$ cat src/rtl/change_pkg.sv
// change_pkg: shared types and constants for the change dispenser.
//   state_t        - dispenser FSM states
//   COIN0..COIN2   - coin indices (bit position on the one-hot coin bus)
//   coin_onehot_t  - 3-bit one-hot coin selection
//   coin_onehot()  - index to one-hot helper
package change_pkg;

    typedef enum logic [1:0] {
        IDLE  = 2'd0,
        CALC  = 2'd1,
        ISSUE = 2'd2,
        DONE  = 2'd3
    } state_t;

    localparam int unsigned COIN0 = 0;
    localparam int unsigned COIN1 = 1;
    localparam int unsigned COIN2 = 2;

    typedef logic [2:0] coin_onehot_t;

    function automatic coin_onehot_t coin_onehot(input int unsigned k);
        coin_onehot_t oh;
        oh = '0;
        oh[k] = 1'b1;
        return oh;
    endfunction

endpackage

$ cat src/rtl/coin_select.sv
// coin_select: combinational priority picker. Chooses the largest coin whose
// value fits in the remaining amount and whose stock is non-zero.
//   rem    in  AMT_W : amount still owed
//   avail  in  3     : bit k high when stock k > 0
//   sel    out 3     : one-hot chosen coin (all-zero when none)
//   found  out 1     : a candidate coin exists
module coin_select
    import change_pkg::*;
#(
    parameter int unsigned AMT_W = 8,
    parameter int unsigned VAL2  = 25,
    parameter int unsigned VAL1  = 10,
    parameter int unsigned VAL0  = 5
) (
    input  logic [AMT_W-1:0] rem,
    input  logic [2:0]       avail,
    output coin_onehot_t     sel,
    output logic             found
);

    localparam logic [AMT_W-1:0] V2 = AMT_W'(VAL2);
    localparam logic [AMT_W-1:0] V1 = AMT_W'(VAL1);
    localparam logic [AMT_W-1:0] V0 = AMT_W'(VAL0);

    always_comb begin
        sel   = '0;
        found = 1'b0;
        if (avail[COIN2] && (V2 <= rem)) begin
            sel   = coin_onehot(COIN2);
            found = 1'b1;
        end else if (avail[COIN1] && (V1 <= rem)) begin
            sel   = coin_onehot(COIN1);
            found = 1'b1;
        end else if (avail[COIN0] && (V0 <= rem)) begin
            sel   = coin_onehot(COIN0);
            found = 1'b1;
        end
    end

endmodule

$ cat src/rtl/change_dispenser.sv
// change_dispenser: issues change one coin per handshake, largest first,
// tracking per-coin stock and reporting a shortfall when exact change fails.
//   clk, rst              : clock, synchronous active-high reset
//   start_valid/ready     : request handshake (ready only in IDLE)
//   amount                : change owed, sampled on start handshake
//   coin_valid/ready      : coin handshake towards the ejector
//   coin_sel              : one-hot coin, zero whenever coin_valid is low
//   done                  : one-cycle end-of-request pulse
//   short, remainder      : shortfall flag and undispensed amount, held until next start
//   refill_en, refill_cnt : per-coin stock reload strobes and value
//   stock_empty           : bit k high when stock k == 0
module change_dispenser
    import change_pkg::*;
#(
    parameter int unsigned AMT_W      = 8,
    parameter int unsigned CNT_W      = 4,
    parameter int unsigned VAL2       = 25,
    parameter int unsigned VAL1       = 10,
    parameter int unsigned VAL0       = 5,
    parameter int unsigned INIT_STOCK = 4
) (
    input  logic             clk,
    input  logic             rst,
    input  logic             start_valid,
    output logic             start_ready,
    input  logic [AMT_W-1:0] amount,
    output logic             coin_valid,
    input  logic             coin_ready,
    output logic [2:0]       coin_sel,
    output logic             done,
    output logic             short,
    output logic [AMT_W-1:0] remainder,
    input  logic [2:0]       refill_en,
    input  logic [CNT_W-1:0] refill_cnt,
    output logic [2:0]       stock_empty
);

    if (!((VAL2 > VAL1) && (VAL1 > VAL0) && (VAL0 > 0) && (VAL2 < (2 ** AMT_W)))) begin : g_bad_values
        $error("change_dispenser: coin values must satisfy VAL2 > VAL1 > VAL0 > 0 and fit in AMT_W");
    end

    state_t                       state, state_nxt;
    logic [AMT_W-1:0]             rem;
    logic [2:0][CNT_W-1:0]        stock;
    coin_onehot_t                 sel_reg;
    coin_onehot_t                 pick;
    logic                         found;
    logic [AMT_W-1:0]             sel_val;
    logic                         coin_hs;

    always_comb begin
        for (int unsigned k = 0; k < 3; k++) begin
            stock_empty[k] = (stock[k] == '0);
        end
    end

    coin_select #(
        .AMT_W (AMT_W),
        .VAL2  (VAL2),
        .VAL1  (VAL1),
        .VAL0  (VAL0)
    ) u_select (
        .rem   (rem),
        .avail (~stock_empty),
        .sel   (pick),
        .found (found)
    );

    always_comb begin
        sel_val = '0;
        unique case (sel_reg)
            3'b100:  sel_val = AMT_W'(VAL2);
            3'b010:  sel_val = AMT_W'(VAL1);
            3'b001:  sel_val = AMT_W'(VAL0);
            default: sel_val = '0;
        endcase
    end

    always_ff @(posedge clk) begin
        if (rst) state <= IDLE;
        else     state <= state_nxt;
    end

    always_comb begin
        state_nxt   = state;
        start_ready = 1'b0;
        coin_valid  = 1'b0;
        done        = 1'b0;
        unique case (state)
            IDLE: begin
                start_ready = 1'b1;
                if (start_valid) state_nxt = CALC;
            end
            CALC: begin
                if ((rem != '0) && found) state_nxt = ISSUE;
                else                      state_nxt = DONE;
            end
            ISSUE: begin
                coin_valid = 1'b1;
                if (coin_ready) state_nxt = CALC;
            end
            DONE: begin
                done      = 1'b1;
                state_nxt = IDLE;
            end
            default: state_nxt = IDLE;
        endcase
    end

    assign coin_hs  = coin_valid && coin_ready;
    assign coin_sel = sel_reg;

    always_ff @(posedge clk) begin
        if (rst) begin
            rem       <= '0;
            sel_reg   <= '0;
            short     <= 1'b0;
            remainder <= '0;
        end else begin
            unique case (state)
                IDLE: begin
                    if (start_valid) begin
                        rem       <= amount;
                        short     <= 1'b0;
                        remainder <= '0;
                    end
                end
                CALC: begin
                    if ((rem != '0) && found) begin
                        sel_reg <= pick;
                    end else begin
                        short     <= (rem != '0);
                        remainder <= rem;
                    end
                end
                ISSUE: begin
                    // Selection guarantees sel_val <= rem, so no underflow.
                    if (coin_ready) begin
                        rem     <= rem - sel_val;
                        sel_reg <= '0;
                    end
                end
                default: ;
            endcase
        end
    end

    // Refill takes priority over a same-cycle decrement of the same counter.
    always_ff @(posedge clk) begin
        if (rst) begin
            for (int unsigned k = 0; k < 3; k++) stock[k] <= CNT_W'(INIT_STOCK);
        end else begin
            for (int unsigned k = 0; k < 3; k++) begin
                if (refill_en[k])
                    stock[k] <= refill_cnt;
                else if (coin_hs && sel_reg[k] && (stock[k] != '0))
                    stock[k] <= stock[k] - CNT_W'(1);
            end
        end
    end

endmodule
$ cat config.mk
export PLATFORM = asap7
export DESIGN_NAME = change_dispenser
export DESIGN_NICKNAME = d
export VERILOG_FILES = /design/src/rtl/change_pkg.sv /design/src/rtl/coin_select.sv /design/src/rtl/change_dispenser.sv
export SDC_FILE = /design/constraint.sdc
export NUM_CORES = 1
export LEC_CHECK = 0
export ABC_AREA = 0
export BUFFER_PORTS_ARGS = -buffer_cell BUFx4_ASAP7_75t_R
export CAP_MARGIN = 20
export CORE_UTILIZATION = 30
export CORNER = TC
export DETAILED_ROUTE_END_ITERATION = 8
export PLACE_DENSITY = 0.6
export SYNTH_ARGS = -nofsm -noshare
export SYNTH_HDL_FRONTEND = slang
export SYNTH_SLANG_ARGS = --single-unit
$ cat constraint.sdc
# times in ps, capacitances in fF
create_clock -name clk -period 535 [get_ports clk]
set_clock_uncertainty 20 [all_clocks]
set_input_delay 160.5 -clock clk [delete_from_list [all_inputs] [get_ports clk]]
set_output_delay 160.5 -clock clk [all_outputs]
set_load 2 [all_outputs]
==> results of run 1 <==
tightest hold or removal path: stages, from the launching register on:
cell and delay, ps:
DFFHQNx1 55, OR3x1 18, AOI21x1 9
synthesized netlist by cell type (all sizes together) (6+ instances only):
library cell	count
DFFHQN	34
INV	26
OR3	25
BUF	19
OA21	18
AND2	17
AO21	17
AND3	14
NAND2	13
NOR2	12
AOI21	11
OA211	9
XNOR2	9
AND4	8
OR2	6
cell families (layout without fill, tap and decap cells):
logic type	Yosys count	in the layout	synth area share, %
simple gates	102	102	29.4
compound gates	68	68	23.8
buf+inv	45	70	8.80
flops	34	34	30.5
xor+xnor	13	13	6.46
fa+ha+maj	2	2	1.03
metrics by stage:
stage	utilization, %	hold WS [ps]	power [mW]	setup WS (ps)	instance area, um2
after global placement	34.6	44.7	0.187	117	36.8
after global routing	35.1	47.3	0.229	38.5	37.3
after detailed placement	34.6	45.8	0.187	114	36.8
after floorplan	-	43.0	0.174	165	32.5
after CTS	35.1	45.8	0.222	51.6	37.3
final	35.1	45.0	0.222	51.4	37.3
worst paths after layout:
kind / start / cells past startpoint / end / slack [ps]
hold reg to reg: remainder[4]$_SDFFE_PP0P_ / 2 / remainder[4]$_SDFFE_PP0P_ / 45
hold / removal: remainder[4]$_SDFFE_PP0P_ / 2 / remainder[4]$_SDFFE_PP0P_ / 45
setup reg to reg: coin_sel[0]$_SDFFE_PP0P_ / 10 / rem[4]$_SDFFE_PP0P_ / 138
setup / recovery: state[1]$_SDFFE_PP0P_ / 4 / coin_valid / 51
registers in the layout, indices dropped and copies added (netlist names):
register   count
stock         12
rem            8
coin_sel       3
remainder      8
state          2
short          1
layout make-up:
class | count | share of cell area (%)
Multi-Input combinational cell | 185 | 52.9
Sequential cell | 34 | 26.6
Timing Repair Buffer | 37 | 10.1
Tap cell | 76 | 5.94
Inverter | 26 | 3.17
Clock buffer | 7 | 1.37
per-layer routing:
layer	up-vias	routed length, um	track usage (%)	share of wire, %
M7	-	0	0	0
M1	957	-	-	-
M5	0	11	1.09	1.6
M3	135	319	10.2	47
M6	0	0	0	0
M4	19	62	2.00	9.2
M2	1330	280	12.9	42
power groups by stage:
stage                     logic, mW  registers (mW)  clock network [mW]
after floorplan              0.0818          0.0925                   0
after global placement       0.0896          0.0971                   0
after detailed placement     0.0899          0.0971                   0
after CTS                    0.0903          0.0938              0.0380
after global routing         0.0940          0.0945              0.0404
final                        0.0903          0.0938              0.0378
==> impl_summary.md, run 1 <==
Final layout
The post-route netlist has around two fifths of its cells at a drive strength greater than 1. The net count of the finished layout is 309. The area used by sequential logic in the layout is 9.91 um2.

The library cell used most frequently in the layout, excluding fill and tap cells, is BUFx4. The antenna diode count is 0. The final-layout fill cell count is between 500 and 600.

The area growth from synthesis to layout is 14.8%. The area of combinational cells with multiple inputs is slightly below 20 um2. The finished layout holds approximately 370 standard cells, fillers aside. The top cell types in the final layout, fill and taps aside, are BUFx4 (36), DFFHQNx1 (34), OR3x1 (25).

Setup path
The required arrival time at the worst endpoint is 355 ps. The worst setup path is launched from a flop. Walking the worst path, the cells encountered are INVx2, NAND2x2, INVx1, BUFx4. The slowest stage cell on the critical path is DFFHQNx1. The number of buffer and inverter stages on the critical path is 3. STA puts the critical path data arrival time at 303 ps. The critical path's top delay family is buffers and inverters.

Along the worst path, the maximum fanout reaches 16. The worst setup path is captured at an output pin. The setup path with the least slack is of type flop to output pin. On the worst path, the slowest cell contributes a delay of 84 ps.

CTS
In this run, post-CTS hold repair placed 0 buffers. TritonCTS built the clock tree. The clock latency of the later-clocked register in the worst-skew pair is slightly above 50 ps. Once the clock tree was built, the resizer swapped 0 gates to a different size. The clock input transition at the sequential cells of the worst setup and hold paths is 32 ps.

The H-tree level count is 2. The buffer cell driving the clock tree root is BUFx2. The CTS buffer count is 5. The number of sinks handled by clock tree synthesis is 34. The number of post-CTS setup repair buffers is 0. The maximum buffer depth of the clock tree is 2.

Run
Max-cap violations in this run came to 0.

Synthesis
The most area-hungry cell type in the Yosys netlist is DFFHQNx1. The number of warnings reported in the yosys synthesis log is 1. The synthesized netlist net count is 284. Among all flip-flop cells after synthesis, the most frequent one is DFFHQNx1. After technology mapping, the gate count stands at 264.

In the post-synthesis netlist, the biggest area contributors are DFFHQNx1 (31%), OR3x1 (6.7%), OA21x2 (5.7%), AND2x2 (4.6%), AO21x1 (4.6%). Each instance of the synthesized netlist takes up on average 0.123 um2. The async set-or-reset flop fraction in the synthesized netlist is 0%. In this run, synthesis produced a sequential element count of 34.

Counting distinct cell types in the post-synthesis netlist gives 38. The sequential element share of the synthesized area is 30.5%. The post-synthesis instance area is 32.5 um2. Summed over its instances, the top area cell type makes up between 30 and 40% of the synthesized netlist area.

Place
The half-perimeter wire length after detailed placement is 513 um. The congestion estimate from routability-driven global placement came to 0.539. The number of buffers inserted by port buffering is 36.

The placed instance count is ~360.

Timing
Setup repair after global routing left no endpoint under its margin. Counting I/O delays and the setup requirement, the final critical path takes 484 ps. Setup violations remaining at the end of the flow were counted as 0.

For the pin with the worst max-slew slack, the measured transition is 89.7 ps. In this run the tightest slew margin relative to its limit is 72.0%. The worst path uses 90.4% of the clock period.

After routing, the total negative slack on setup checks comes to 0 ps. The final hold violation count was 0. Derived from the worst setup path, the maximum achievable clock frequency is roughly 2.1 GHz. The max-slew violation count is 0.

Route
The count of nets left with antenna violations once routing finished came out at 0. The via count is ~2400. The violation count after the first detailed-routing iteration is 69. The overall routed net length is 674 um. For this run, the detailed router's first-pass iteration total came to 2. For this run, design rule violations remaining after detail routing come to 0. Dividing the detail-routed via count by the number of cells gives 6.69. The average detailed-routed wire length per instance is 1.85 um.

Status
The flow ran to the end, and the final reports show no timing, DRC or antenna violations.

Floorplan
The die extent in y is 12.4 um. The core area is 106 um2. The initial core utilization is 30.5%. The number of placement rows is 38. During I/O placement, the number of pins put on the boundary was 37. From left edge to right edge, the die measures 12.4 um. The full die area is 154 um2.

Pwr
The share of power burned in the clock network is 17.0%. The switching fraction of total power is 34.3%. Dividing total power by cell area gives a power density of 5950 nW/um2. The logic gate share of total power is 40.7%. The switching power is 0.0760 mW. The internal power consumption is ~0.15 mW. The reported leakage power is 32.9 nW.

IR analysis of the VDD net gives a maximum drop of 1720 uV. Sequential cells burn 42.3% of the power.

Global route
The total overflow reported by the global router is 0. The via count of the first global-routing pass is 2137. The maximum number of pins on one net before global-route repair is 22. The global router's overall resource usage is 5.36%. The wire length of the first global-routing pass is between 1000 and 1500 um.

Worst hold path
The worst min-delay path class is flop to flop.
No activity file was read; power rests on OpenSTA's default activity.
==> inputs of run 2 (changes only) <==
GPL_TIMING_DRIVEN = 0   (was default)
==> run 2 against run 1 <==
Net effect:
- register-to-register slack hardly changed
- routed wire length up 3.7%
- via count about the same
- cell area grew 6.1%
- maximum frequency up 4.5%
- non-clock buffer count up 17
- clock power rose by 110%
- sequential cell count unchanged
- worst setup slack better by 21 ps
- die area did not move
- critical path type unchanged
- critical endpoint unchanged
==> impl_summary.md, run 2 (synthesis gave the netlist of run 1 again) <==
Status
Run status: complete, no violations (unchanged).

Timing
Setup repair after global routing missed its margin: no (unchanged). The total negative slack for setup checks is 0 ps (unchanged). The final period utilization is 86.5% (was 90.4%).

The timing-limited maximum frequency was 2.16 GHz (was 2.07 GHz). The measured slew at the worst slew-check pin is 78.4 ps (was 89.7 ps). The max-slew violation count is 0 (unchanged).

The final worst hold slack is 44.6 ps (was 45.0 ps). The minimum clock period after layout is 463 ps (was 484 ps). The setup violation total in the final timing report is 0 (unchanged). The final hold violation count is 0 (unchanged).

The smallest setup slack after layout is 72.2 ps (was 51.4 ps). The tightest slew margin relative to the limit was 75.5% (was 72.0%).

Setup path
The last element of the critical path is coin_valid (unchanged). The endpoint of the worst register-to-register path is rem[4]$_SDFFE_PP0P_ (unchanged). The worst-case reg-to-reg path depth is 10 (unchanged). The depth of the critical timing path with buffers and inverters included came to 5 (was 4). Cell Chain, Critical Path: INVx2, NAND2x2, INVx1, BUFx3, BUFx4 (was INVx2, NAND2x2, INVx1, BUFx4). The element type at the critical path start was a flop (unchanged). The worst-path maximum fanout is 10 (was 16). The flop-to-flop setup slack was 139 ps (was 138 ps).

The critical path's top delay family is buffers and inverters (unchanged). The critical setup path kind was flop to output pin (unchanged). The startpoint of the most critical setup path is state[1]$_SDFFE_PP0P_ (unchanged).

The slowest stage cell on the critical path was DFFHQNx1 (unchanged). The required arrival time at the worst endpoint is 355 ps (about the same). The number of buffer and inverter stages on the critical path is 4 (was 3).

The largest incremental delay on the critical path is 87 ps (was 84 ps). The arrival time of data at the critical path endpoint is 282 ps (was 303 ps). The sort of element at the end of the critical path is an output pin (unchanged). The beginning of the worst register-to-register path was coin_sel[0]$_SDFFE_PP0P_ (unchanged).

Place
The pre-CTS setup slack is 140 ps (was 114 ps). The global placer's final weighted congestion is 0.564 (was 0.539). The total placed instance area is 38.3 um2 (was 36.8 um2). The number of buffers inserted by port buffering is 35 (was 36).

The half-perimeter wire length after detailed placement came to 530 um (was 513 um).

Route
The number of nets with antenna violations after routing is 0 (unchanged). The violation count after the first detailed-routing iteration is 51 (was 69). The DRC violation count after routing is 0 (unchanged). The number of detailed-routing iterations run before antenna repair is 4 (was 2).

The total length of routed M3 wires was 320 um (was 319 um). The overall routed net length is 699 um (was 674 um). The vias per cell is 6.37 (was 6.69).

The length of routed M4 wiring came to 52 um (was 62 um). The via count was 2440 (was 2441). The average detailed-routed wire length per instance is 1.83 um (was 1.85 um).

The routed length on M2 is 311 um (was 280 um).

CTS
The hold buffer count at cts came to 0 (unchanged). The number of sinks handled by clock tree synthesis is 34 (unchanged). The post-cts gate resize count is 0 (unchanged). The CTS buffer count is 5 (unchanged). The number of post-CTS setup repair buffers came to 0 (unchanged). The maximum buffer depth of the clock tree is 2 (unchanged). The CTS tree is built (unchanged). The clock latency of the later-clocked register in the worst-skew pair is 56 ps (was 52 ps). The H-tree level count came to 2 (unchanged). The clock input transition at the sequential cells of the worst setup and hold paths is 40 ps (was 32 ps).

The buffer cell driving the clock tree root is BUFx2 (unchanged).

Floorplan
The core area is 106 um2 (unchanged). The die extent in y is 12.4 um (unchanged). The die boundary width is 12.4 um (unchanged). The number of placement rows was 38 (unchanged).

The number of I/O pins is 37 (unchanged). The initial core utilization was 30.5% (unchanged). The full die area is 154 um2 (unchanged).

Global route
The total overflow reported by the global router is 0 (unchanged). The wire length of the first global-routing pass is 1110 um (was 1050 um). The via count of the first global-routing pass is 2292 (was 2137). The global router's overall resource usage is 5.71% (was 5.36%). The maximum number of pins on one net before global-route repair came to 13 (was 22).

Final layout
The number of flip-flops under the largest register name is 12 (unchanged). The share of layout cells above drive strength 1 is 44.0% (was 40.5%). The design area was 39.6 um2 (was 37.3 um2). The largest register by flop count is stock (unchanged). Largest registers: stock: 12 flops, rem: 8 flops, remainder: 8 flops (unchanged). The area growth from synthesis to layout was 21.9% (was 14.8%). Most frequent cells in the layout: BUFx4 (36), DFFHQNx1 (34), OR3x1 (25) (unchanged).

The most common library cell in the layout ignoring fill and taps is BUFx4 (unchanged). The final net count is 326 (was 309). The antenna diode count is 0 (unchanged).

Run
The max-capacitance violation count came to 0 (unchanged).

Worst hold path
The startpoint of the lowest-slack hold path is remainder[6]$_SDFFE_PP0P_ (was remainder[4]$_SDFFE_PP0P_). The worst min-delay path class is flop to flop (unchanged).

Pwr
The cell area power density is 6730 nW/um2 (was 5950 nW/um2). The share of power burned in the clock network is 29.2% (was 17.0%). The switching power was 0.0827 mW (was 0.0760 mW). The logic gate share of total power is 36.9% (was 40.7%). The power share of the sequential group is 33.9% (was 42.3%).

The internal power consumption is 0.184 mW (was 0.146 mW). The reported leakage power is 36.8 nW (was 32.9 nW). The overall power consumption came to 0.266 mW (was 0.222 mW). The switching fraction of total power came to 31.0% (was 34.3%). The highest ir drop seen on vdd was 2170 uV (was 1720 uV).
## run 2: final cells by class
class,instances,area [um2]
Fill cell,538,66.8
Inverter,26,1.18
Sequential cell,34,9.91
Multi-Input combinational cell,185,19.7
Clock inverter,1,0.0729
Timing Repair Buffer,35,3.57
Buffer,19,1.68
Clock buffer,7,1.24
Tap cell,76,2.22
## run 2: power by group through the flow
stage / combinational, mW / clock [mW] / sequential [mW]
2_1_floorplan: 0.0818 / 0 / 0.0925
3_3_place_gp: 0.0979 / 0 / 0.0936
3_5_place_dp: 0.0982 / 0 / 0.0937
4_1_cts: 0.0986 / 0.0784 / 0.0903
5_1_grt: 0.103 / 0.0805 / 0.0908
6_report: 0.0983 / 0.0778 / 0.0902
## run 2: worst min path at each step
stage,endpoint,slack (ps),cells after the start
after CTS,stock[3]$_SDFFE_PP0P_,45,2
after floorplan,stock[3]$_SDFFE_PP0P_,43,2
final,remainder[6]$_SDFFE_PP0P_,45,2
after detailed placement,remainder[6]$_SDFFE_PP0P_,45,2
after global routing,stock[3]$_SDFFE_PP0P_,46,2
after global placement,stock[3]$_SDFFE_PP0P_,45,2
## run 2: metrics by stage
stage | instances | util [%]
after floorplan | 264 | -
after global placement | 375 | 36.0
after detailed placement | 375 | 36.0
after CTS | 383 | 37.2
after global routing | 383 | 37.2
final | 383 | 37.2
## run 2: layer usage
metal | share of wire, % | up-vias | GRT usage (%)
M1 | - | 991 | -
M2 | 44 | 1320 | 13.8
M3 | 46 | 110 | 10.9
M4 | 7.4 | 19 | 1.97
M5 | 2.1 | 0 | 1.22
M6 | 0 | 0 | 0
M7 | 0 | - | 0
## run 2: worst register-to-register path, stage by stage (launching register included)
cell and delay, ps:
DFFHQNx1 83, XOR2x2 40, AND2x2 21, NAND2x1 18, FAx1 34, AO22x1 34
AO21x1 22, AO32x1 38, XNOR2x1 25, OA211x2 32, AOI211x1 15
==> inputs of run 3 (changes only) <==
CORE_UTILIZATION = 27   (was 30)
PLACE_DENSITY = 0.57   (was 0.6)
==> run 3 against run 2 <==
Net effect:
- first-iteration DRC count is 29% lower
- die area is 9.3% higher
- global-route usage is 0.44 points lower
- critical path depth stayed put
- utilization fell by 4.1 points
- sequential share of layout area up 0.37 points
- worst hold slack improved by 1.0 ps
- register-to-register slack improved by 8 ps
- total power shrank 12%
- cell count rose by 0.52%
- worst setup slack better by 8.4 ps
- cell area decreased by 1.4%
- critical path type unchanged
- critical endpoint unchanged
==> impl_summary.md, run 3 (synthesis gave the netlist of run 1 again) <==
Timing
Setup repair after global routing missed its margin: no (unchanged). The final hold violation count was 0 (unchanged). The minimum clock period after layout is 454 ps (was 463 ps). The timing-limited maximum frequency was 2.20 GHz (was 2.16 GHz). The total negative slack for setup checks came to 0 ps (unchanged). The setup violation total in the final timing report came to 0 (unchanged). The tightest slew margin relative to the limit is 75.3% (was 75.5%). The measured slew at the worst slew-check pin is 79.1 ps (was 78.4 ps). The max-slew violation count was 0 (unchanged). The final period utilization came to 84.9% (was 86.5%).

CTS
The number of post-CTS setup repair buffers is 0 (unchanged). The maximum buffer depth of the clock tree is 2 (unchanged). The CTS tree is built (unchanged). The clock input transition at the sequential cells of the worst setup and hold paths came to 21 ps (was 40 ps). The CTS buffer count is 5 (unchanged). The H-tree level count is 2 (unchanged).

The buffer cell driving the clock tree root is BUFx4 (was BUFx2). The post-cts gate resize count is 0 (unchanged). The number of sinks handled by clock tree synthesis was 34 (unchanged).

The hold buffer count at cts is 0 (unchanged). The clock latency of the later-clocked register in the worst-skew pair is 54 ps (was 56 ps).

Place
The placed instance count was 379 (was 375). The number of buffers inserted by port buffering is 35 (unchanged). The global placer's final weighted congestion is 0.555 (was 0.564). The half-perimeter wire length after detailed placement is 538 um (was 530 um). The total placed instance area is 38.4 um2 (was 38.3 um2).

Floorplan
The die boundary width was 13.0 um (was 12.4 um). The die extent in y is 13.0 um (was 12.4 um). The initial core utilization came to 27.6% (was 30.5%). The number of placement rows is 40 (was 38). The full die area came to 168 um2 (was 154 um2). The number of I/O pins is 37 (unchanged). The core area is 118 um2 (was 106 um2).

Final layout
The final-layout fill cell count was 547 (was 538). The antenna diode count is 0 (unchanged). The count of placed standard cells in the final layout, fillers left out is 385 (was 383). The design area is 39.0 um2 (was 39.6 um2). The share of layout cells above drive strength 1 came to 43.6% (was 44.0%).

The core utilization of the finished layout is 33.1% (was 37.2%). The most common library cell in the layout ignoring fill and taps is BUFx4 (unchanged). The final net count is 326 (unchanged). The number of flip-flops under the largest register name was 12 (unchanged). Most frequent cells in the layout: BUFx4 (41), DFFHQNx1 (34), OR3x1 (25) (was BUFx4 (36), DFFHQNx1 (34), OR3x1 (25)). The area growth from synthesis to layout is 20.1% (was 21.9%).

Largest registers: stock: 12 flops, rem: 8 flops, remainder: 8 flops (unchanged). The largest register by flop count is stock (unchanged).

Route
The vias per cell is 6.42 (was 6.37). The number of nets with antenna violations after routing is 0 (unchanged). The via count was 2470 (was 2440).

The overall routed net length is 712 um (was 699 um). The violation count after the first detailed-routing iteration was 36 (was 51). The DRC violation count after routing is 0 (unchanged). The number of detailed-routing iterations run before antenna repair is 3 (was 4). The average detailed-routed wire length per instance is 1.85 um (was 1.83 um).

Setup path
The required arrival time at the worst endpoint is 355 ps (about the same). The element type at the critical path start is a flop (unchanged). The worst-path maximum fanout is 10 (unchanged). The critical setup path kind is flop to output pin (unchanged). The arrival time of data at the critical path endpoint is 274 ps (was 282 ps). The sort of element at the end of the critical path is an output pin (unchanged).

Global route
The via count of the first global-routing pass was 2268 (was 2292). The wire length of the first global-routing pass is 1130 um (was 1110 um). The total overflow reported by the global router came to 0 (unchanged). The global router's overall resource usage came to 5.27% (was 5.71%).

The maximum number of pins on one net before global-route repair is 11 (was 13).

Worst hold path
The worst min-delay path class was flop to flop (unchanged).

Pwr
The reported leakage power is 35.7 nW (was 36.8 nW). The overall power consumption is 0.234 mW (was 0.266 mW). The highest ir drop seen on vdd was 1890 uV (was 2170 uV). The cell area power density is 6000 nW/um2 (was 6730 nW/um2).

Status
Run status: complete, no violations (unchanged).

Run
The max-capacitance violation count is 0 (unchanged).
run 3: through the flow:
step	worst slack (ps)	hold WS, ps
CTS	78.7	46.1
global route	67.9	47.6
finish	80.6	45.6
global placement	140	45.1
floorplan	165	43.0
detailed placement	140	45.4
run 3: cell type report:
cell class	count	area, um2	area share (%)
inverters	26	1.18	3.03
clock buffers	6	0.627	1.61
multi-input cells	185	19.7	50.5
flip-flops and latches	34	9.91	25.4
repair buffers	35	3.57	9.16
well taps	80	2.33	5.98
plain buffers	19	1.68	4.30
run 3: routing by layer:
layer  share of wire, %  wire, um  global-route usage [%]  vias to the layer above
M4                  8.8        63                    1.94                       17
M6                    0         0                       0                        0
M5                  2.1        15                    1.14                        0
M1                    -         -                       -                      989
M7                    0         0                       0                        -
M3                   47       332                    10.2                      119
M2                   42       302                    12.5                     1345
run 3: worst paths after layout:
check | from | endpoint | slack (ps) | cells past startpoint
max reg2reg | coin_sel[0]$_SDFFE_PP0P_ | rem[4]$_SDFFE_PP0P_ | 147 | 10
max | state[1]$_SDFFE_PP0P_ | coin_valid | 81 | 5
min reg2reg | remainder[5]$_SDFFE_PP0P_ | remainder[5]$_SDFFE_PP0P_ | 46 | 2
min | remainder[5]$_SDFFE_PP0P_ | remainder[5]$_SDFFE_PP0P_ | 46 | 2
run 3: critical path: stages, from the launching register on:
cell      delay (ps)
DFFHQNx1          81
INVx2             25
NAND2x2           29
INVx1             18
BUFx3             31
BUFx4             33
run 3: power breakdown:
part	leakage, nW	switching, mW	total, mW	internal [mW]
combinational	27.4	0.0452	0.0984	0.0532
sequential	7.59	0.00700	0.0906	0.0836
clock	0.733	0.0247	0.0451	0.0204
total	35.7	0.0769	0.234	0.157
